The PDK used here is ASAP7 with modified .lib files: the timing, capacitance and power values were changed, while the .lef, .gds and wire RC files are unchanged. All results below are for the modified .lib, and differ from what the original PDK gives.

### config.mk
export PLATFORM = asap7
export DESIGN_NAME = psum_acc_ctrl
export DESIGN_NICKNAME = d
export VERILOG_FILES = /design/src/rtl/psum_acc_ctrl_pkg.sv /design/src/rtl/psum_tag_pipe.sv /design/src/rtl/psum_acc_ctrl.sv
export SDC_FILE = /design/constraint.sdc
export NUM_CORES = 1
export LEC_CHECK = 0
export BUFFER_PORTS_ARGS = -buffer_cell BUFx2_ASAP7_75t_R
export CAP_MARGIN = 40
export CORE_ASPECT_RATIO = 0.5
export CORE_MARGIN = 2
export CORE_UTILIZATION = 59
export CORNER = TC
export CTS_CLUSTER_SIZE = 20
export DETAILED_ROUTE_END_ITERATION = 8
export MAX_ROUTING_LAYER = M5
export PLACE_DENSITY_LB_ADDON = 0.05
export SETUP_SLACK_MARGIN = 10.0
export SLEW_MARGIN = 20
export SYNTH_ARGS = -nofsm -noshare
export SYNTH_HDL_FRONTEND = slang
export SYNTH_SLANG_ARGS = --single-unit
export TC_NLDM_LIB_FILES = /design/modified/asap7sc7p5t_AO_RVT_TT_nldm_211120.lib /design/modified/asap7sc7p5t_INVBUF_RVT_TT_nldm_220122.lib /design/modified/asap7sc7p5t_OA_RVT_TT_nldm_211120.lib /design/modified/asap7sc7p5t_SIMPLE_RVT_TT_nldm_211120.lib /design/modified/asap7sc7p5t_SEQ_RVT_TT_nldm_220123.lib
### constraint.sdc
# times in ps, capacitances in fF
create_clock -name clk -period 860 [get_ports clk]
set_clock_uncertainty 5 [all_clocks]
set_input_delay 172 -clock clk [delete_from_list [all_inputs] [get_ports clk]]
set_output_delay 172 -clock clk [all_outputs]
set_load 2 [all_outputs]
### src/rtl/psum_acc_ctrl_pkg.sv
// Shared definitions for the partial-sum accumulation sequencer:
// FSM state encoding and the fixed adder-tree latency.
package psum_acc_ctrl_pkg;

  localparam int ADD_LAT = 3;

  typedef enum logic [1:0] {
    IDLE  = 2'd0,
    RUN   = 2'd1,
    DRAIN = 2'd2,
    DONE  = 2'd3
  } state_t;

endpackage

### src/rtl/psum_tag_pipe.sv
// Stall-gated shift register carrying {valid, first, last} alongside the adder tree.
// Only the tag taps the sequencer consumes are kept; valid is exposed per stage for drain detection.
module psum_tag_pipe #(
  parameter int DEPTH = psum_acc_ctrl_pkg::ADD_LAT
) (
  input  logic             clk,
  input  logic             rst_n,
  input  logic             stall,
  input  logic             in_valid,
  input  logic             in_first,
  input  logic             in_last,
  output logic [DEPTH-1:0] valid,
  output logic             rd_first,
  output logic             zero_first,
  output logic             out_last
);

  // first is needed up to the zero-select stage, last up to the output stage
  logic [DEPTH-2:0] first_q;
  logic [DEPTH-1:0] last_q;

  always_ff @(posedge clk or negedge rst_n) begin
    if (!rst_n) begin
      valid   <= '0;
      first_q <= '0;
      last_q  <= '0;
    end else if (!stall) begin
      valid   <= {valid[DEPTH-2:0], in_valid};
      first_q <= {first_q[DEPTH-3:0], in_first};
      last_q  <= {last_q[DEPTH-2:0], in_last};
    end
  end

  assign rd_first   = first_q[0];
  assign zero_first = first_q[DEPTH-2];
  assign out_last   = last_q[DEPTH-1];

endmodule

### src/rtl/psum_acc_ctrl.sv
// Multi-pass partial-sum sequencer: counts PE beats per pass and drives FIFO read/zero/write
// and final-output strobes aligned to the 3-cycle adder tree; stall freezes everything.
module psum_acc_ctrl #(
  parameter int PIX_W   = 12,
  parameter int PASS_W  = 8,
  parameter int ADD_LAT = 3
) (
  input  logic              clk,
  input  logic              rst_n,
  input  logic              stall,
  input  logic              start,
  input  logic [PIX_W-1:0]  cfg_pix,
  input  logic [PASS_W-1:0] cfg_pass,
  input  logic              pe_valid,
  input  logic              fifo_empty,
  output logic              fifo_rd,
  output logic              fifo_zero,
  output logic              fifo_wr,
  output logic              out_valid,
  output logic              busy,
  output logic              done,
  output logic              err
);
  import psum_acc_ctrl_pkg::*;

  state_t              state;
  logic [PIX_W-1:0]    pix_cnt;
  logic [PIX_W-1:0]    pix_end;
  logic [PASS_W-1:0]   pass_cnt;
  logic [PASS_W-1:0]   pass_end;
  logic                accept;
  logic                beat_first;
  logic                beat_last;
  logic                pix_wrap;
  logic                cfg_ok;
  logic [ADD_LAT-1:0]  stg_valid;
  logic                rd_first;
  logic                zero_first;
  logic                out_last;

  assign accept     = (state == RUN) && pe_valid && !stall;
  assign beat_first = (pass_cnt == '0);
  assign beat_last  = (pass_cnt == pass_end);
  assign pix_wrap   = (pix_cnt == pix_end);
  assign cfg_ok     = (cfg_pix != '0) && (cfg_pass != '0);

  psum_tag_pipe #(.DEPTH(ADD_LAT)) u_tag_pipe (
    .clk        (clk),
    .rst_n      (rst_n),
    .stall      (stall),
    .in_valid   (accept),
    .in_first   (beat_first),
    .in_last    (beat_last),
    .valid      (stg_valid),
    .rd_first   (rd_first),
    .zero_first (zero_first),
    .out_last   (out_last)
  );

  // Strobes are qualified by stall so a frozen stage never issues a second read or write.
  assign fifo_rd   = stg_valid[0] && !rd_first && !stall;
  assign fifo_zero = stg_valid[ADD_LAT-2] && zero_first;
  assign fifo_wr   = stg_valid[ADD_LAT-1] && !out_last && !stall;
  assign out_valid = stg_valid[ADD_LAT-1] && out_last && !stall;
  assign busy      = (state == RUN) || (state == DRAIN);
  assign done      = (state == DONE) && !stall;

  always_ff @(posedge clk or negedge rst_n) begin
    if (!rst_n) begin
      state    <= IDLE;
      pix_cnt  <= '0;
      pix_end  <= '0;
      pass_cnt <= '0;
      pass_end <= '0;
      err      <= 1'b0;
    end else if (!stall) begin
      if (fifo_rd && fifo_empty)
        err <= 1'b1;
      case (state)
        IDLE: begin
          if (start) begin
            if (cfg_ok) begin
              pix_end  <= cfg_pix - PIX_W'(1);
              pass_end <= cfg_pass - PASS_W'(1);
              pix_cnt  <= '0;
              pass_cnt <= '0;
              err      <= 1'b0;
              state    <= RUN;
            end else begin
              err <= 1'b1;
            end
          end
        end
        RUN: begin
          if (pe_valid) begin
            if (pix_wrap) begin
              pix_cnt  <= '0;
              pass_cnt <= pass_cnt + PASS_W'(1);
              if (beat_last)
                state <= DRAIN;
            end else begin
              pix_cnt <= pix_cnt + PIX_W'(1);
            end
          end
        end
        // The output stage empties on this same edge, saving a cycle of drain.
        DRAIN: begin
          if (stg_valid[ADD_LAT-2:0] == '0)
            state <= DONE;
        end
        DONE:    state <= IDLE;
        default: state <= IDLE;
      endcase
    end
  end

endmodule

### asap7_excerpts/config.mk
# From asap7/config.mk (excerpt)
# The design's config.mk overrides what is set with ?=.
export DONT_USE_CELLS          = *x1p*_ASAP7* *xp*_ASAP7*
export DONT_USE_CELLS          += SDF* ICG*
export IO_PLACER_H             ?= M4
export IO_PLACER_V             ?= M5
export MIN_ROUTING_LAYER       ?= M2
export MIN_CLK_ROUTING_LAYER   ?= M4
export MAX_ROUTING_LAYER       ?= M7
### asap7_excerpts/tech.lef
# From asap7/lef/asap7_tech_1x_201209.lef (excerpt)
LAYER M2
  TYPE ROUTING ;
  DIRECTION HORIZONTAL ;
  WIDTH 0.018 ;
  PITCH 0.045 0.036 ;
END M2
LAYER M3
  TYPE ROUTING ;
  DIRECTION VERTICAL ;
  PITCH 0.036 ;
  WIDTH 0.018 ;
END M3
LAYER M4
  TYPE ROUTING ;
  DIRECTION HORIZONTAL ;
  PITCH 0.048 ;
  WIDTH 0.024 ;
END M4
LAYER M5
  TYPE ROUTING ;
  DIRECTION VERTICAL ;
  PITCH 0.048 ;
  WIDTH 0.024 ;
END M5
LAYER M6
  TYPE ROUTING ;
  DIRECTION HORIZONTAL ;
  PITCH 0.064 ;
  WIDTH 0.032 ;
END M6
LAYER M7
  TYPE ROUTING ;
  DIRECTION VERTICAL ;
  PITCH 0.064 ;
  WIDTH 0.032 ;
  TYPE ROUTING ;
  DIRECTION VERTICAL ;
END M7
# From asap7/lef/asap7sc7p5t_28_R_1x_220121a.lef (excerpt)
SITE asap7sc7p5t
  CLASS CORE ;
  SIZE 0.054 BY 0.270 ;
END asap7sc7p5t
### asap7_excerpts/setRC.tcl
# From asap7/setRC.tcl (excerpt)
# kohm/um and fF/um, for estimates until the routed wires are extracted.
set_layer_rc -layer M2 -resistance 4.62311E-02 -capacitance 1.84542E-01
set_layer_rc -layer M3 -resistance 3.63251E-02 -capacitance 1.53955E-01
set_layer_rc -layer M4 -resistance 2.03083E-02 -capacitance 1.89434E-01
set_layer_rc -layer M5 -resistance 1.93005E-02 -capacitance 1.71593E-01
set_layer_rc -layer M6 -resistance 1.18619E-02 -capacitance 1.76146E-01
set_layer_rc -layer M7 -resistance 1.25311E-02 -capacitance 1.47030E-01
set_wire_rc -signal -resistance 3.23151E-02 -capacitance 1.73323E-01
set_wire_rc -clock -resistance 5.13971E-02 -capacitance 1.44549E-01
### asap7_excerpts/modified/cells.lib
/* modified .lib: these are not the original PDK's values */
/* Excerpt of the modified library that the flow read. Cells: for some kinds of gate, the type with
   the most total area after synthesis of run 1. Some cells of the worst setup path after synthesis
   of run 1 are included. Some of that path's arcs have their delay table, with only the index
   points near the path's slews and loads. The other tables are samples, cut to their first index
   points. Units and nominal conditions, the same in each file, are given once. Other cells,
   attributes and tables are omitted. */
/* /design/modified/asap7sc7p5t_AO_RVT_TT_nldm_211120.lib (modified) */
library (asap7sc7p5t_AO_RVT_TT_nldm_211120) {
  delay_model : table_lookup;
  capacitive_load_unit (1,ff);
  leakage_power_unit : "1pW";
  time_unit : "1ps";
  voltage_unit : "1V";
  input_threshold_pct_fall : 50;
  input_threshold_pct_rise : 50;
  nom_voltage : 0.7;
  output_threshold_pct_fall : 50;
  output_threshold_pct_rise : 50;
  slew_lower_threshold_pct_fall : 10;
  slew_lower_threshold_pct_rise : 10;
  slew_upper_threshold_pct_fall : 90;
  slew_upper_threshold_pct_rise : 90;
  lu_table_template (delay_template_7x7_x1) {
    variable_1 : input_net_transition;
    variable_2 : total_output_net_capacitance;
  }
  cell (AO21x2_ASAP7_75t_R) {
    area : 0.10206;
    pin (Y) {
      direction : output;
      function : "(A1 * A2) + (B)";
      timing () {
        related_pin : "A2";
        timing_sense : positive_unate;
        timing_type : combinational;
        cell_fall (delay_template_7x7_x1) {
          index_1 ("10, 20");
          index_2 ("1.44, 2.88");
          values ( \
            "26.9528, 30.702", \
            "30.2428, 33.9786" \
          );
        }
      }
    }
    pin (A1) {
      direction : input;
      capacitance : 0.406127;
    }
    pin (A2) {
      direction : input;
      capacitance : 0.417414;
    }
    pin (B) {
      direction : input;
      capacitance : 0.417886;
    }
  }
  cell (AOI21x1_ASAP7_75t_R) {
    area : 0.11664;
    leakage_power () {
      value : 78.7146;
    }
    pin (Y) {
      direction : output;
      function : "(!A1 * !B) + (!A2 * !B)";
    }
    pin (A1) {
      direction : input;
      capacitance : 0.81214;
    }
    pin (A2) {
      direction : input;
      capacitance : 0.703201;
    }
    pin (B) {
      direction : input;
      capacitance : 0.82809;
    }
  }
}
/* /design/modified/asap7sc7p5t_INVBUF_RVT_TT_nldm_220122.lib (modified) */
library (asap7sc7p5t_INVBUF_RVT_TT_nldm_211120) {
  lu_table_template (delay_template_7x7_x1) {
    variable_1 : input_net_transition;
    variable_2 : total_output_net_capacitance;
  }
  cell (BUFx2_ASAP7_75t_R) {
    area : 0.0729;
    leakage_power () {
      value : 94.1339;
    }
    pin (Y) {
      direction : output;
      function : "A";
    }
    pin (A) {
      direction : input;
      capacitance : 0.464823;
    }
  }
  cell (BUFx3_ASAP7_75t_R) {
    area : 0.08748;
    pin (Y) {
      direction : output;
      function : "A";
      timing () {
        related_pin : "A";
        timing_sense : positive_unate;
        timing_type : combinational;
        cell_rise (delay_template_7x7_x1) {
          index_1 ("20, 40");
          index_2 ("1.44, 2.88");
          values ( \
            "22.4392, 25.0477", \
            "28.1898, 30.8759" \
          );
        }
      }
    }
    pin (A) {
      direction : input;
      capacitance : 0.547743;
    }
  }
  cell (INVx1_ASAP7_75t_R) {
    area : 0.04374;
    leakage_power () {
      value : 31.2069;
    }
    pin (Y) {
      direction : output;
      function : "!A";
      timing () {
        related_pin : "A";
        timing_sense : negative_unate;
        timing_type : combinational;
        cell_rise (delay_template_7x7_x1) {
          index_1 ("5, 10, 20");
          index_2 ("0.72, 1.44");
          values ( \
            "11.4659, 16.3365", \
            "14.4409, 19.2824", \
            "19.2447, 25.3459" \
          );
        }
      }
    }
    pin (A) {
      direction : input;
      capacitance : 0.557935;
    }
  }
}
/* /design/modified/asap7sc7p5t_OA_RVT_TT_nldm_211120.lib (modified) */
library (asap7sc7p5t_OA_RVT_TT_nldm_211120) {
  lu_table_template (delay_template_7x7_x1) {
    variable_1 : input_net_transition;
    variable_2 : total_output_net_capacitance;
  }
  cell (OA21x2_ASAP7_75t_R) {
    area : 0.10206;
    leakage_power () {
      value : 192.048;
    }
    pin (Y) {
      direction : output;
      function : "(A1 * B) + (A2 * B)";
      timing () {
        related_pin : "A1";
        timing_sense : positive_unate;
        timing_type : combinational;
        cell_rise (delay_template_7x7_x1) {
          index_1 ("5, 10, 20");
          index_2 ("1.44, 2.88");
          values ( \
            "20.6142, 24.2184", \
            "22.1006, 25.7024", \
            "25.3357, 28.8829" \
          );
        }
      }
    }
    pin (A1) {
      direction : input;
      capacitance : 0.388279;
    }
    pin (A2) {
      direction : input;
      capacitance : 0.409424;
    }
    pin (B) {
      direction : input;
      capacitance : 0.400858;
    }
  }
}
/* /design/modified/asap7sc7p5t_SIMPLE_RVT_TT_nldm_211120.lib (modified) */
library (asap7sc7p5t_SIMPLE_RVT_TT_nldm_211120) {
  lu_table_template (delay_template_7x7_x1) {
    variable_1 : input_net_transition;
    variable_2 : total_output_net_capacitance;
  }
  power_lut_template (power_template_7x7_x1) {
    variable_1 : input_transition_time;
    variable_2 : total_output_net_capacitance;
  }
  cell (AND3x1_ASAP7_75t_R) {
    area : 0.08748;
    leakage_power () {
      value : 82.6232;
    }
    pin (Y) {
      direction : output;
      function : "(A * B * C)";
      timing () {
        related_pin : "B";
        timing_sense : positive_unate;
        timing_type : combinational;
        cell_rise (delay_template_7x7_x1) {
          index_1 ("20, 40, 80");
          index_2 ("0.72, 1.44, 2.88");
          values ( \
            "46.1333, 52.6393, 63.9154", \
            "52.9477, 59.6766, 71.1245", \
            "63.1626, 69.9367, 81.5995" \
          );
        }
      }
    }
    pin (A) {
      direction : input;
      capacitance : 0.424624;
    }
    pin (B) {
      direction : input;
      capacitance : 0.398171;
    }
    pin (C) {
      direction : input;
      capacitance : 0.397649;
    }
  }
  cell (NAND2x1_ASAP7_75t_R) {
    area : 0.08748;
    leakage_power () {
      value : 66.6019;
    }
    pin (Y) {
      direction : output;
      function : "(!A) + (!B)";
      internal_power () {
        related_pin : "B";
        rise_power (power_template_7x7_x1) {
          index_1 ("5, 10, 20");
          index_2 ("0.72, 1.44");
          values ( \
            "0.11052, 0.114917", \
            "0.106172, 0.109617", \
            "0.101871, 0.104492" \
          );
        }
      }
    }
    pin (A) {
      direction : input;
      capacitance : 0.970379;
    }
    pin (B) {
      direction : input;
      capacitance : 0.970524;
    }
  }
  cell (NAND3x1_ASAP7_75t_R) {
    area : 0.16038;
    pin (Y) {
      direction : output;
      function : "(!A) + (!B) + (!C)";
      timing () {
        related_pin : "C";
        timing_sense : negative_unate;
        timing_type : combinational;
        cell_rise (delay_template_7x7_x1) {
          index_1 ("10, 20, 40");
          index_2 ("0.72, 1.44");
          values ( \
            "15.506, 18.509", \
            "19.0907, 21.96", \
            "25.8248, 29.205" \
          );
        }
      }
    }
    pin (A) {
      direction : input;
      capacitance : 1.26771;
    }
    pin (B) {
      direction : input;
      capacitance : 1.23512;
    }
    pin (C) {
      direction : input;
      capacitance : 1.18384;
    }
  }
  cell (NOR2x1_ASAP7_75t_R) {
    area : 0.08748;
    leakage_power () {
      value : 56.6233;
    }
    pin (Y) {
      direction : output;
      function : "(!A * !B)";
      timing () {
        related_pin : "A";
        timing_sense : negative_unate;
        timing_type : combinational;
        cell_rise (delay_template_7x7_x1) {
          index_1 ("5, 10, 20");
          index_2 ("0.72, 1.44, 2.88");
          values ( \
            "10.8255, 14.098, 20.545", \
            "12.5793, 15.8777, 22.3581", \
            "15.3639, 19.0341, 25.5493" \
          );
        }
      }
    }
    pin (A) {
      direction : input;
      capacitance : 1.01137;
    }
    pin (B) {
      direction : input;
      capacitance : 1.02735;
    }
  }
  cell (OR3x1_ASAP7_75t_R) {
    area : 0.08748;
    leakage_power () {
      value : 108.665;
    }
    pin (Y) {
      direction : output;
      function : "(A) + (B) + (C)";
    }
    pin (A) {
      direction : input;
      capacitance : 0.449547;
    }
    pin (B) {
      direction : input;
      capacitance : 0.420327;
    }
    pin (C) {
      direction : input;
      capacitance : 0.420544;
    }
  }
  cell (OR5x1_ASAP7_75t_R) {
    area : 0.11664;
    pin (Y) {
      direction : output;
      function : "(A) + (B) + (C) + (D) + (E)";
      timing () {
        related_pin : "E";
        timing_sense : positive_unate;
        timing_type : combinational;
        cell_fall (delay_template_7x7_x1) {
          index_1 ("5, 10");
          index_2 ("2.88, 5.76");
          values ( \
            "78.4048, 94.6604", \
            "79.9216, 96.1714" \
          );
        }
      }
    }
    pin (A) {
      direction : input;
      capacitance : 0.392662;
    }
    pin (B) {
      direction : input;
      capacitance : 0.356947;
    }
    pin (C) {
      direction : input;
      capacitance : 0.355685;
    }
    pin (D) {
      direction : input;
      capacitance : 0.356163;
    }
    pin (E) {
      direction : input;
      capacitance : 0.384517;
    }
  }
  cell (TIEHIx1_ASAP7_75t_R) {
    area : 0.04374;
    leakage_power () {
      value : 0.94698;
    }
    pin (H) {
      direction : output;
      function : "1";
    }
  }
  cell (XOR2x2_ASAP7_75t_R) {
    area : 0.16038;
    leakage_power () {
      value : 320.655;
    }
    pin (Y) {
      direction : output;
      function : "(A * !B) + (!A * B)";
      timing () {
        related_pin : "A";
        timing_sense : positive_unate;
        timing_type : combinational;
        when : "!B";
        cell_rise (delay_template_7x7_x1) {
          index_1 ("5, 10, 20");
          index_2 ("1.44, 2.88, 5.76");
          values ( \
            "26.8769, 31.4351, 39.2471", \
            "28.2844, 32.8394, 40.6513", \
            "30.8941, 35.428, 43.2126" \
          );
        }
      }
      internal_power () {
        related_pin : "B";
        when : "!A";
        rise_power (power_template_7x7_x1) {
          index_1 ("5, 10, 20");
          index_2 ("1.44, 2.88, 5.76");
          values ( \
            "0.1327, 0.13685, 0.142155", \
            "0.130822, 0.135201, 0.140579", \
            "0.128954, 0.132853, 0.135977" \
          );
        }
      }
    }
    pin (A) {
      direction : input;
      capacitance : 0.626169;
    }
    pin (B) {
      direction : input;
      capacitance : 0.660981;
    }
  }
}
/* /design/modified/asap7sc7p5t_SEQ_RVT_TT_nldm_220123.lib (modified) */
library (asap7sc7p5t_SEQ_RVT_TT_nldm_220123) {
  lu_table_template (delay_template_7x7) {
    variable_1 : input_net_transition;
    variable_2 : total_output_net_capacitance;
  }
  power_lut_template (passive_power_template_7x1) {
    variable_1 : input_transition_time;
  }
  cell (DFFASRHQNx1_ASAP7_75t_R) {
    area : 0.37908;
    leakage_power () {
      value : 326.067;
    }
    pin (QN) {
      direction : output;
      function : "IQN";
      timing () {
        related_pin : "CLK";
        timing_sense : non_unate;
        timing_type : rising_edge;
        cell_rise (delay_template_7x7) {
          index_1 ("5, 10");
          index_2 ("0.72, 1.44");
          values ( \
            "49.7474, 54.7784", \
            "51.4204, 56.4497" \
          );
        }
      }
    }
    pin (CLK) {
      direction : input;
      capacitance : 0.421238;
      internal_power () {
        when : "(!D * !RESETN * !SETN * !QN)";
        rise_power (passive_power_template_7x1) {
          index_1 ("5, 10, 20");
          values ( \
            "0.152198, 0.150542, 0.14776" \
          );
        }
      }
    }
    pin (D) {
      direction : input;
      capacitance : 0.511128;
    }
    pin (RESETN) {
      direction : input;
      capacitance : 0.673209;
    }
    pin (SETN) {
      direction : input;
      capacitance : 0.9823;
    }
    ff (IQN,IQNN) {
      clear : "!SETN";
      clocked_on : "CLK";
      next_state : "!D";
      preset : "!RESETN";
    }
  }
}
# results with the modified .lib
# Word-level counts from Yosys, hierarchy flattened
# Cells that the tools add are included.
[totals]
ff_bits = 51
inputBits = 26
word_cells = 72
[classes]
addsub = 4
n_eq_ne = 11
mux = 21
bitwise_logic = 1
n_reduce_logical = 26
[op_table]
columns = ["op", "count"]
rows = [
  ["$mux 12", 4],
  ["$mux 8", 4],
  ["$pmux 12 s2", 1],
  ["$pmux 8 s2", 1],
  ["$add 12x1->12 const B", 1],
  ["$eq 12x12->1", 1],
  ["$logic_and 1x1->1", 12],
  ["$mux 2", 6],
  ["$reduce_bool 12->1", 1],
  ["$sub 12x1->12 const B", 1],
  ["$add 8x1->8 const B", 1],
  ["$eq 8x8->1", 1],
  ["$logic_not 8->1", 1],
  ["$ne 2x2->1 const B", 4],
  ["$pmux 2 s4", 1],
  ["$reduce_bool 8->1", 1],
  ["$sub 8x1->8 const B", 1],
  ["$reduce_and 7->1", 1],
  ["$reduce_and 6->1", 1],
  ["$reduce_and 5->1", 1],
  ["$eq 2x2->1 const B", 2],
  ["$logic_not 2->1", 2],
  ["$mux 1", 4],
  ["$ne 2x1->1 const B", 2],
  ["other kinds (6)", 8],
]

# Logic depth before layout (Yosys ltp)
# Gate-level depths: netlist of run 1.
[depth]
depth_word = 7
ltp_mapped = 8
ltp_nobuf = 5

# Hierarchy
# A second synthesis of run 1 with hierarchy kept.
[unflattened]
hier_cells = 383
area_unflattened_um2 = 52.240
[by_module_without_submodules]
columns = ["module", "instances", "cells_per_inst", "area_each_um2", "seq_area_each_um2"]
rows = [
  ["psum_acc_ctrl", 1, 341, 46.262, 16.300],
  ["psum_tag_pipe", 1, 42, 5.978, 3.033],
]

# Worst setup path before layout of run 1
# Ideal clock, no wire load.
[synth_timing]
kind = "input port to flip-flop"
start = "input port cfg_pix[3]"
end = "register pix_cnt[10]"
setup_ps = 18.0
arrival_ps = 482.0
required_ps = 837.0
slack_ps = 355.0
stages = 8
path_buffers = 3
path_cell_list = "OR5x1 > OR4x1 > BUFx3 > AO21x2 > BUFx3 > NAND3x1 > AND3x1 > BUFx3"
[synth_via]
elab_chain_len = 4
[synth_rtl]
columns = ["element", "line", "text"]
rows = [
  ["start: declaration", "psum_acc_ctrl.sv:12", "input logic [PIX_W-1:0] cfg_pix,"],
  ["$reduce_bool 12->1", "psum_acc_ctrl.sv:45", "assign cfg_ok = (cfg_pix != '0) && (cfg_pass != '0);"],
  ["$logic_and 1x1->1", "psum_acc_ctrl.sv:45", ""],
  ["$ne 2x2->1 (no source line)", "-", ""],
  ["$reduce_and 5->1 (no source line)", "-", ""],
  ["end signal: assignment", "psum_acc_ctrl.sv:102", "pix_cnt <= pix_cnt + PIX_W'(1);"],
  ["end: declaration", "psum_acc_ctrl.sv:27", "logic [PIX_W-1:0] pix_cnt;"],
]
# Every way passes these cells.
# A chain may end at the register's enable or synchronous reset.

# Worst setup path after layout of run 1
[layout_timing]
start = "input port stall"
end = "output port fifo_rd"
[layout_via]
elab_chain_len = 2
[layout_rtl]
columns = ["element", "line", "text"]
rows = [
  ["start: declaration", "psum_acc_ctrl.sv:10", "input logic stall,"],
  ["$logic_not 1->1", "-", ""],
  ["$logic_and 1x1->1", "psum_acc_ctrl.sv:61", "assign fifo_rd = stg_valid[0] && !rd_first && !stall;"],
  ["end: declaration", "psum_acc_ctrl.sv:16", "output logic fifo_rd,"],
]
# Every way passes these cells.

# The excerpt's cells in the synthesized netlist of run 1
[synth_cell_usage]
columns = ["lib_cell", "count", "area_um2"]
rows = [
  ["DFFASRHQNx1", 51, 19.333],
  ["XOR2x2", 21, 3.368],
  ["NAND2x1", 35, 3.062],
  ["BUFx2", 40, 2.916],
  ["OA21x2", 22, 2.245],
  ["AND3x1", 21, 1.837],
  ["OR3x1", 15, 1.312],
  ["AOI21x1", 11, 1.283],
  ["INVx1", 28, 1.225],
  ["NOR2x1", 9, 0.787],
  ["BUFx3", 7, 0.612],
  ["OR5x1", 5, 0.583],
  ["NAND3x1", 2, 0.321],
  ["AO21x2", 1, 0.102],
  ["TIEHIx1", 1, 0.044],
  ["other types (20)", 113, 14.784],
  ["all cells", 382, 53.815],
]

# Slew, load and delay along the worst setup path after synthesis of run 1
# Ideal clock, no wire load.
[synth_path_start]
kind = "input port to flip-flop"
port_arrival_ps = 172.0
[synth_arcs]
columns = ["lib_cell", "arc", "edges", "in_slew_ps", "fanout", "load_cap_fF", "cell_delay_ps"]
rows = [
  ["OR5x1", "E -> Y", "fall -> fall", 0.0, 6, 2.88, 76.9],
  ["OR4x1", "C -> Y", "fall -> fall", 43.2, 1, 0.55, 58.1],
  ["BUFx3", "A -> Y", "fall -> fall", 17.9, 7, 4.37, 27.9],
  ["AO21x2", "A2 -> Y", "fall -> fall", 16.0, 5, 2.78, 32.4],
  ["BUFx3", "A -> Y", "fall -> fall", 17.1, 10, 4.42, 27.7],
  ["NAND3x1", "C -> Y", "fall -> rise", 16.1, 2, 1.14, 19.4],
  ["AND3x1", "B -> Y", "rise -> rise", 26.0, 1, 0.55, 46.6],
  ["BUFx3", "A -> Y", "rise -> rise", 20.6, 1, 0.51, 20.9],
]
[synth_capture]
arrival_ps = 482.0
required_ps = 837.0
slack_ps = 355.0

# results with the modified .lib
==> results.toml, run 1 <==
[cells_and_area]
num_antenna_cells = 0
flow.area_growth_from_synthesis_pct = 6.94
proportion_of_layout_cells_with_a_drive_suffix_above_1_pct = 32.8
layout.nets = 452
fill_cells = 464
final_cell_mix = "DFFASRHQNx1_ASAP7_75t_R (51), TIEHIx1_ASAP7_75t_R (51), NAND2x1_ASAP7_75t_R (35)"

[timing]
totalNegativeSetupSlack_ps = 0
hold_slack_ps = 49.2
final_max_slew_violation_count = 0
final_min_period_over_clock_period_pct = 65.8
timing.slew.headroom_pct = 25.6
clock.fmax_mhz = 1770
tightest_slew_ps = 238
grt_setup_unrepaired = "false"
post-route-min-period_ps = 566
final-hold-violation-count = 0
setup_violations = 0

[synth]
synth.lib_cells_used.distinct = 35
instance_count_of_the_mapped_netlist = 382
synth-main-ff-cell = "DFFASRHQNx1_ASAP7_75t_R"
synth_seq_area_share_pct = 35.9
post_synth_instance_area_sq_um = 53.8
asyncSetResetFlopFracSynth_pct = 100
synth_warnings = 1
synth-seq-cells = 51
syn_area_per_cell_sq_um = 0.141

[clocking]
cts-hold-fix-buffers = 0
ctsResizeCount = 0
clock_latency_ps = 66
cts_inserted_buffers = 5
clk_transition_reported_paths_ps = 31
cts_max_level = 2
tritoncts = "done"
clkSinkCount = 51
cts_root_buffer = "BUFx4_ASAP7_75t_R"
cts_buffer_depth = 2
postCtsSetupBuffers = 0

[power]
p_leak_uw = 0.0370
clockPowerShare_pct = 13.5
p_int_uw = 137
switchingPower_uw = 113
p_seq_share_pct = 36.0
power_per_cell_area_nw_per_um2 = 4360
ir_drop_mv = 1.03
power_frac_comb_pct = 50.5
p_sw_share_pct = 45.2

[routing]
finalWirelength_um = 1030
detailedRoute.firstPassIterationCount = 4
post_drt_antenna_nets = 0
post-route-drc-count = 0
wl_per_cell_um = 2.17
route.vias.total = 3597
viasPerCell = 7.57
detail_route.iter0.violations = 84

[worst_setup_path]
rrSetupSlack_ps = 405
rr_endpoint = "pix_cnt[11]"
timing.critical_path.slowest_cell_delay_ps = 83
path_class = "in -> out"
cpLargestDelayFamily = "buffers and inverters"
crit_required_ps = 683
crit_path_start_kind = "input port"
cp_slowest_cell = "INVx1_ASAP7_75t_R"
worstPathArrival_ps = 389
worstPathMaxFanout = 13
cp_cell_sequence = "BUFx2 -> INVx1 -> AND3x1 -> BUFx2"
cell_count_of_the_worst_reg_to_reg_path = 5
r2r_start = "state[0]"
cp_num_buf_inv = 3
worst_path_most_repeated_cell = "BUFx2_ASAP7_75t_R"
timing.critical_path.to_type = "output port"

[global_routing]
grt_use_total_pct = 8.74
via_count_of_the_first_global_routing_pass = 3285
grt_remaining_overflow = 0
grt_first_pass_wirelength_um = 1620
grt_max_degree = 52

[die]
start_util_pct = 61.8
die_h_um = 10.8
fp.dieW_um = 17.5
boundaryPins = 33
floorplan.die_area_sq_um = 188
fp-row-count = 24
placeableCoreArea_sq_um = 87.1

[hold_path]
min-delay-start = "u_tag_pipe.last_q[0]"
worstHoldPathCells = 1
holdCritPathClass = "reg -> reg"
timing.hold.worst_endpoint = "u_tag_pipe.last_q[0]"

[placement]
place.port_buffers = 32
finalWeightedCongestion = 0.638
dp_hpwl_um = 792

[outcome]
run_status = "finished, final reports clean"

[flow_run]
max-cap-violations = 0
==> power by group through the flow <==
stage	sequential [uW]	combinational, uW	clock (uW)
final	90.3	127	33.8
after global routing	92.7	133	36.0
after CTS	90.4	126	34.0
after detailed placement	91.4	125	0
after global placement	90.5	122	0
after floorplan	78.8	128	0
==> cells by family (layout without fill, tap and decap cells) <==
kind of cell,Yosys count,after routing,synth area share (%)
xor gates and xnor gates,41,41,12.2
and+or+nand+nor,130,130,22.9
DFF,51,51,35.9
buffers and inverters,75,70,8.83
other,1,51,0.0813
AOI/OAI and AO/OA,84,84,20.0
==> routing by layer <==
| metal | vias to the layer above | share of wire [%] | wire [um] | track usage, % |
|---|---|---|---|---|
| M7 | - | 0 | 0 | - |
| M6 | 0 | 0 | 0 | - |
| M5 | 0 | 2.8 | 29 | 1.68 |
| M4 | 22 | 11 | 109 | 2.09 |
| M3 | 254 | 49 | 502 | 13.5 |
| M2 | 1986 | 38 | 389 | 15.3 |
| M1 | 1335 | - | - | - |
==> area by class of cell <==
type	instances	area, sq um	area share, %
repair buffers	34	2.86	4.97
tie cells	51	2.23	3.88
multi-input cells	255	29.7	51.6
well taps	48	1.40	2.43
flip-flops and latches	51	19.3	33.6
inverters	28	1.22	2.13
clock inverters	2	0.190	0.329
clock buffers	6	0.627	1.09
==> cells in the mapped netlist (all sizes together) (9+ instances only) <==
master | n | area, sq um
AND3 | 21 | 1.84
AND4 | 9 | 0.919
AO21 | 10 | 0.889
AOI21 | 11 | 1.28
BUF | 47 | 3.53
DFFASRHQN | 51 | 19.3
INV | 28 | 1.22
NAND2 | 35 | 3.06
NOR2 | 9 | 0.787
OA21 | 22 | 2.25
OR2 | 9 | 0.787
OR3 | 15 | 1.31
OR4 | 12 | 1.22
XNOR2 | 20 | 3.21
XOR2 | 21 | 3.37
==> worst reg2reg max path, stage by stage (launching register included) <==
cell,delay (ps)
DFFASRHQNx1_ASAP7_75t_R,99
INVx1_ASAP7_75t_R,107
AND2x2_ASAP7_75t_R,90
OA31x2_ASAP7_75t_R,41
AND5x1_ASAP7_75t_R,69
AO31x2_ASAP7_75t_R,32
==> worst max path at each step <==
| stage | from | to | slack [ps] | cells after the start |
|---|---|---|---|---|
| floorplan | cfg_pix[3] | pix_cnt[10] | 355 | 8 |
| global placement | cfg_pix[3] | err | 270 | 5 |
| detailed placement | cfg_pix[3] | err | 260 | 5 |
| CTS | stall | fifo_rd | 295 | 4 |
| global route | stall | fifo_rd | 285 | 4 |
| finish | stall | fifo_rd | 294 | 4 |
==> state kept, by name, indices dropped and copies added (netlist names) <==
register,cells
pass_end,8
u_tag_pipe.valid,3
pass_cnt,8
pix_cnt,12
err,1
u_tag_pipe.first_q,2
u_tag_pipe.last_q,3
state,2
pix_end,12
==> per-stage QoR <==
step	utilization, %	total power [uW]	instance area, sq um	std cells	setup WS (ps)
floorplan	-	207	56.0	432	355
global placement	64.5	212	56.2	465	270
detailed placement	64.5	217	56.2	465	260
CTS	65.4	250	57.0	473	295
global route	66.0	262	57.5	475	285
finish	66.0	251	57.5	475	294
Note: power is estimated with default switching activity, not from simulation.
==> run 2, diff against run 1 <==
--- a/config.mk
+++ b/config.mk
@@ -5,6 +5,7 @@
 export SDC_FILE = /design/constraint.sdc
 export NUM_CORES = 1
 export LEC_CHECK = 0
+export ABC_AREA = 1
 export BUFFER_PORTS_ARGS = -buffer_cell BUFx2_ASAP7_75t_R
 export CAP_MARGIN = 40
 export CORE_ASPECT_RATIO = 0.5
==> constraint.sdc (replaced) <==
# times in ps, capacitances in fF
create_clock -name clk -period 595 [get_ports clk]
set_clock_uncertainty 5 [all_clocks]
set_input_delay 119 -clock clk [delete_from_list [all_inputs] [get_ports clk]]
set_output_delay 119 -clock clk [all_outputs]
set_load 2 [all_outputs]
# results with the modified .lib
==> results.toml, run 2 <==
[outcome]
run_status = "finished, final reports clean"

[timing]
timing.slew.headroom_pct = 27.5
tightest_slew_ps = 232
totalNegativeSetupSlack_ps = 0
grt_setup_unrepaired = "false"
final-hold-violation-count = 0
final_max_slew_violation_count = 0
post-route-min-period_ps = 491
setup_violations = 0
clock.fmax_mhz = 2030
final_min_period_over_clock_period_pct = 82.6

[synth]
instance_count_of_the_mapped_netlist = 423
synth_warnings = 1
synth_top_area_share_pct = 33.6
post_synth_instance_area_sq_um = 57.5
synth_largest_area_cell = "DFFASRHQNx1_ASAP7_75t_R"
synth-main-ff-cell = "DFFASRHQNx1_ASAP7_75t_R"
synth_commonest_cells = "NAND2x1_ASAP7_75t_R (60), NOR2x1_ASAP7_75t_R (53), DFFASRHQNx1_ASAP7_75t_R (51)"
synth-seq-cells = 51
synth.top_cells.by_area = "DFFASRHQNx1_ASAP7_75t_R (34%), NAND2x1_ASAP7_75t_R (9.1%), NOR2x1_ASAP7_75t_R (8.1%)"
syn_area_per_cell_sq_um = 0.136
synth.most_common_cell = "NAND2x1_ASAP7_75t_R"
synth_seq_area_share_pct = 33.6
synth.lib_cells_used.distinct = 33
asyncSetResetFlopFracSynth_pct = 100

[worst_setup_path]
cell_count_of_the_worst_reg_to_reg_path = 8
launch_point_of_the_worst_path = "state[1]"
crit_required_ps = 471
rr_endpoint = "pass_cnt[4]"
worstPathMaxFanout = 8
rrSetupSlack_ps = 227
r2r_start = "state[0]"
worstPathArrival_ps = 367
crit_path_start_kind = "flip-flop"
timing.critical_path.to_type = "output port"
path_class = "reg -> out"

[power]
ir_drop_mv = 1.79
p_leak_uw = 0.0373
power_per_cell_area_nw_per_um2 = 5890

[die]
boundaryPins = 33
fp-row-count = 25
die_h_um = 11.0
floorplan.die_area_sq_um = 197
fp.dieW_um = 18.0
placeableCoreArea_sq_um = 93.7
start_util_pct = 61.4

[clocking]
clkSinkCount = 51
cts-hold-fix-buffers = 0
ctsResizeCount = 0
cts_buffer_depth = 2
cts_inserted_buffers = 5
tritoncts = "done"
cts_max_level = 2
clk_transition_reported_paths_ps = 32
clock_latency_ps = 65
cts_root_buffer = "BUFx4_ASAP7_75t_R"
postCtsSetupBuffers = 0

[cells_and_area]
num_antenna_cells = 0
final_cell_mix = "NAND2x1_ASAP7_75t_R (60), NOR2x1_ASAP7_75t_R (53), DFFASRHQNx1_ASAP7_75t_R (51), TIEHIx1_ASAP7_75t_R (51), INVx1_ASAP7_75t_R (43)"
flow.area_growth_from_synthesis_pct = 5.40
reg_top3 = "pix_cnt: 12 flops, pix_end: 12 flops"
proportion_of_layout_cells_with_a_drive_suffix_above_1_pct = 24.1
mostFrequentLayoutCell = "NAND2x1_ASAP7_75t_R"
finish.utilization_pct = 64.7
layout.nets = 503
fill_cells = 511

[routing]
finalWirelength_um = 907
wl_per_cell_um = 1.72
viasPerCell = 6.28
post-route-drc-count = 0
post_drt_antenna_nets = 0
route.vias.total = 3316
detailedRoute.firstPassIterationCount = 4
detail_route.iter0.violations = 45

[flow_run]
max-cap-violations = 0

[hold_path]
timing.hold.worst_endpoint = "pass_end[0]"
holdCritPathClass = "reg -> reg"
min-delay-start = "pass_end[0]"
worstHoldPathCells = 1

[global_routing]
grt_max_degree = 52
gr-usage-m4_pct = 1.66
grt.m2_usage_pct = 13.2
gr-usage-m3_pct = 11.6
grt_use_total_pct = 7.55
grt_remaining_overflow = 0
grt_first_pass_wirelength_um = 1520
grt_busiest_layer = "M2"
via_count_of_the_first_global_routing_pass = 3204

[placement]
place.port_buffers = 32
finalWeightedCongestion = 0.601
dp_hpwl_um = 730
run 2: cell count changes in the layout (fill, tap and decap cells not counted), moves of 8 or more:
cell,change
OR4x1_ASAP7_75t_R,-12
INVx1_ASAP7_75t_R,+15
OAI21x1_ASAP7_75t_R,+28
AO21x1_ASAP7_75t_R,+20
NOR2x1_ASAP7_75t_R,+44
OA21x2_ASAP7_75t_R,-20
AND4x1_ASAP7_75t_R,-8
XNOR2x2_ASAP7_75t_R,+8
OR3x1_ASAP7_75t_R,-8
AND3x1_ASAP7_75t_R,-17
NAND2x1_ASAP7_75t_R,+25
run 2: cell type report:
type	instances	area (sq um)	area share [%]
Tie cell	51	2.23	3.68
Clock buffer	7	0.744	1.23
Sequential cell	51	19.3	31.9
Multi-Input combinational cell	288	32.1	53.0
Inverter	47	2.14	3.54
Timing Repair Buffer	33	2.48	4.09
Clock inverter	1	0.0875	0.144
Tap cell	50	1.46	2.41
run 2: worst max path at each step:
| stage | endpoint |
|---|---|
| after global routing | busy |
| after global placement | pass_cnt[3] |
| after floorplan | fifo_wr |
| after detailed placement | pass_cnt[2] |
| final | busy |
| after CTS | busy |
run 2: routing by layer:
metal  vias to the layer above  wire length (um)
M1                        1356                 -
M2                        1844               383
M3                          92               448
M4                          24                43
M5                           0                31
M6                           0                 0
M7                           -                 0
run 2: worst max-delay path: stages (launching register included):
cell	delay, ps
DFFASRHQNx1_ASAP7_75t_R	81
INVx3_ASAP7_75t_R	39
NOR2x2_ASAP7_75t_R	41
INVx3_ASAP7_75t_R	42
AND2x2_ASAP7_75t_R	54
INVx1_ASAP7_75t_R	16
BUFx2_ASAP7_75t_R	26
run 2: cells by family after synthesis:
kind of cell | count (synthesis) | share of synthesized area, %
simple gates | 155 | 26.2
flops | 51 | 33.6
other cells | 1 | 0.0760
xor+xnor | 50 | 14.0
compound gates | 83 | 15.7
buf+inv | 83 | 10.4
run 2: through the flow:
stage	hold WS, ps	cells	setup WS, ps	power, uW	instance area [sq um]
final	48.0	528	104	357	60.6
after global routing	51.0	528	88.4	376	60.6
after CTS	47.7	528	104	360	60.6
after detailed placement	49.1	520	144	311	59.8
after global placement	47.9	519	150	304	59.6
after floorplan	46.0	473	203	312	59.7
run 2: power breakdown:
part	switching, uW	leakage, uW	internal [uW]
Sequential	34.3	0.00920	72.7
Combinational	118	0.0275	84.0
Clock	30.7	0.000663	17.5
==> run 3, diff against run 2 <==
==> constraint.sdc (replaced) <==
# times in ps, capacitances in fF
create_clock -name clk -period 470 [get_ports clk]
set_clock_uncertainty 5 [all_clocks]
set_input_delay 94 -clock clk [delete_from_list [all_inputs] [get_ports clk]]
set_output_delay 94 -clock clk [all_outputs]
set_load 2 [all_outputs]
# results with the modified .lib
==> results.toml, run 3 (synthesis gave the netlist of run 2 again) <==
[outcome]
run_status = "finished, final reports clean"

[power]
p_sw_share_pct = 51.2
p_int_uw = 221
switchingPower_uw = 232
power_frac_comb_pct = 57.1
ir_drop_mv = 2.39
power_per_cell_area_nw_per_um2 = 7360
p_leak_uw = 0.0384
p_seq_share_pct = 29.5
clockPowerShare_pct = 13.4

[cells_and_area]
proportion_of_layout_cells_with_a_drive_suffix_above_1_pct = 25.0
fill_cells = 508
flow.area_growth_from_synthesis_pct = 7.00
reg_top3 = "pix_cnt: 12 flops, pix_end: 12 flops"
mostFrequentLayoutCell = "NAND2x1_ASAP7_75t_R"
layout.nets = 509
post-route-cell-area_sq_um = 61.5
num_antenna_cells = 0
final_cell_mix = "NAND2x1_ASAP7_75t_R (60), NOR2x1_ASAP7_75t_R (53), DFFASRHQNx1_ASAP7_75t_R (51), TIEHIx1_ASAP7_75t_R (51), INVx1_ASAP7_75t_R (43)"

[die]
fp.dieW_um = 18.0
floorplan.die_area_sq_um = 197
die_h_um = 11.0
fp-row-count = 25
boundaryPins = 33
start_util_pct = 61.4
placeableCoreArea_sq_um = 93.7

[global_routing]
grt_use_total_pct = 7.80
via_count_of_the_first_global_routing_pass = 3297
grt_max_degree = 52
grt_remaining_overflow = 0
grt_first_pass_wirelength_um = 1570

[hold_path]
holdCritPathClass = "in -> async"

[clocking]
cts-hold-fix-buffers = 0
cts_inserted_buffers = 5
cts_root_buffer = "BUFx4_ASAP7_75t_R"
clkSinkCount = 51
cts_max_level = 2
cts_buffer_depth = 2
clock_latency_ps = 65
clk_transition_reported_paths_ps = 31
tritoncts = "done"

[placement]
finalWeightedCongestion = 0.586
post_dp_cell_area_sq_um = 60.0
dp_hpwl_um = 753
place.port_buffers = 32
post-place-ws_ps = 70.9

[worst_setup_path]
timing.critical_path.to_type = "output port"
crit_required_ps = 371
cell_count_of_the_worst_reg_to_reg_path = 9
cpLargestDelayFamily = "simple AND/OR/NAND/NOR gates"
timing.critical_path.slowest_cell_delay_ps = 93
worstPathArrival_ps = 346
worst-path-stages = 5
cp_num_buf_inv = 3
worstPathMaxFanout = 8
cp_slowest_cell = "DFFASRHQNx1_ASAP7_75t_R"
path_class = "reg -> out"
crit_path_start_kind = "flip-flop"
cp_cell_sequence = "NOR2x2 -> INVx4 -> AND2x2 -> INVx1 -> BUFx2"

[timing]
tightest_slew_ps = 118
totalNegativeSetupSlack_ps = 0
final_min_period_over_clock_period_pct = 94.6
final-hold-violation-count = 0
setup_violations = 0
post-route-min-period_ps = 445
grt_setup_unrepaired = "false"
timing.slew.headroom_pct = 63.3
post-route-worst-setup-slack_ps = 25.4
clock.fmax_mhz = 2250
hold_slack_ps = 18.1
final_max_slew_violation_count = 0

[routing]
detail_route.iter0.violations = 79
detailedRoute.firstPassIterationCount = 2
post_drt_antenna_nets = 0
wl_per_cell_um = 1.77
post-route-drc-count = 0
finalWirelength_um = 943
viasPerCell = 6.59
route.vias.total = 3519

[flow_run]
max-cap-violations = 0
-- run 3: cell count changes in the layout (fill, tap and decap cells not counted) --
| cell | before | now |
|---|---|---|
| BUFx16f_ASAP7_75t_R | 0 | 2 |
| BUFx2_ASAP7_75t_R | 32 | 33 |
| INVx3_ASAP7_75t_R | 2 | 1 |
| BUFx3_ASAP7_75t_R | 0 | 5 |
| INVx5_ASAP7_75t_R | 0 | 1 |
| BUFx4f_ASAP7_75t_R | 2 | 1 |
| BUFx6f_ASAP7_75t_R | 1 | 0 |
-- run 3: worst register-to-register path: stages (launching register included) --
cell and delay (ps):
DFFASRHQNx1_ASAP7_75t_R 93, INVx2_ASAP7_75t_R 39, NAND2x1_ASAP7_75t_R 26, NAND2x1_ASAP7_75t_R 16, NAND2x1_ASAP7_75t_R 17, INVx1_ASAP7_75t_R 27, NAND2x1_ASAP7_75t_R 43, BUFx3_ASAP7_75t_R 49
NAND2x1_ASAP7_75t_R 18, OAI21x1_ASAP7_75t_R 9
-- run 3: per-layer routing --
| layer | vias to the layer above | wire [um] | GRT usage [%] |
|---|---|---|---|
| M4 | 29 | 57 | 1.73 |
| M6 | 0 | 0 | - |
| M1 | 1368 | - | - |
| M2 | 1981 | 392 | 14.1 |
| M7 | - | 0 | - |
| M3 | 141 | 462 | 11.7 |
| M5 | 0 | 30 | 1.55 |
-- run 3: worst paths after layout --
check / startpoint / end / slack (ps)
worst max-delay path: state[0] / busy / 25
worst min-delay path: rst_n / u_tag_pipe.last_q[2] / 18
worst max register to register: state[0] / pix_cnt[4] / 109
worst min register to register: pass_end[0] / pass_end[0] / 47
max in group asynchronous: rst_n / pix_end[11] / 380
min in group clk: stall / u_tag_pipe.last_q[1] / 47
-- run 3: layout make-up --
type                       count  area [sq um]  share of cell area, %
multi-input combinational    288          32.1                   52.2
sequential                    51          19.3                   31.4
timing repair buffer          39          3.41                   5.54
tie                           51          2.23                   3.62
inverter                      47          2.16                   3.51
tap                           50          1.46                   2.37
clock buffer                   7         0.700                   1.14
clock inverter                 1         0.102                  0.166
-- run 3: power by group through the flow --
| stage | logic (uW) | clock network (uW) | registers, uW |
|---|---|---|---|
| 2_1_floorplan | 269 | 0 | 125 |
| 3_3_place_gp | 251 | 0 | 136 |
| 3_5_place_dp | 255 | 0 | 137 |
| 4_1_cts | 259 | 62.5 | 134 |
| 5_1_grt | 274 | 66.2 | 138 |
| 6_report | 259 | 60.7 | 134 |
-- run 3: through the flow --
| stage | power [uW] | utilization (%) | instances |
|---|---|---|---|
| 6_report | 453 | 65.7 | 534 |
| 2_1_floorplan | 395 | - | 473 |
| 3_5_place_dp | 392 | 64.0 | 523 |
| 4_1_cts | 455 | 65.0 | 532 |
| 3_3_place_gp | 387 | 64.0 | 523 |
| 5_1_grt | 478 | 65.7 | 534 |
-- run 3: repair_timing --
action	in CTS	in global routing
resized for setup	1	0
setup buffers	1	0
setup endpoints to repair	1	1
pin swaps	0	1
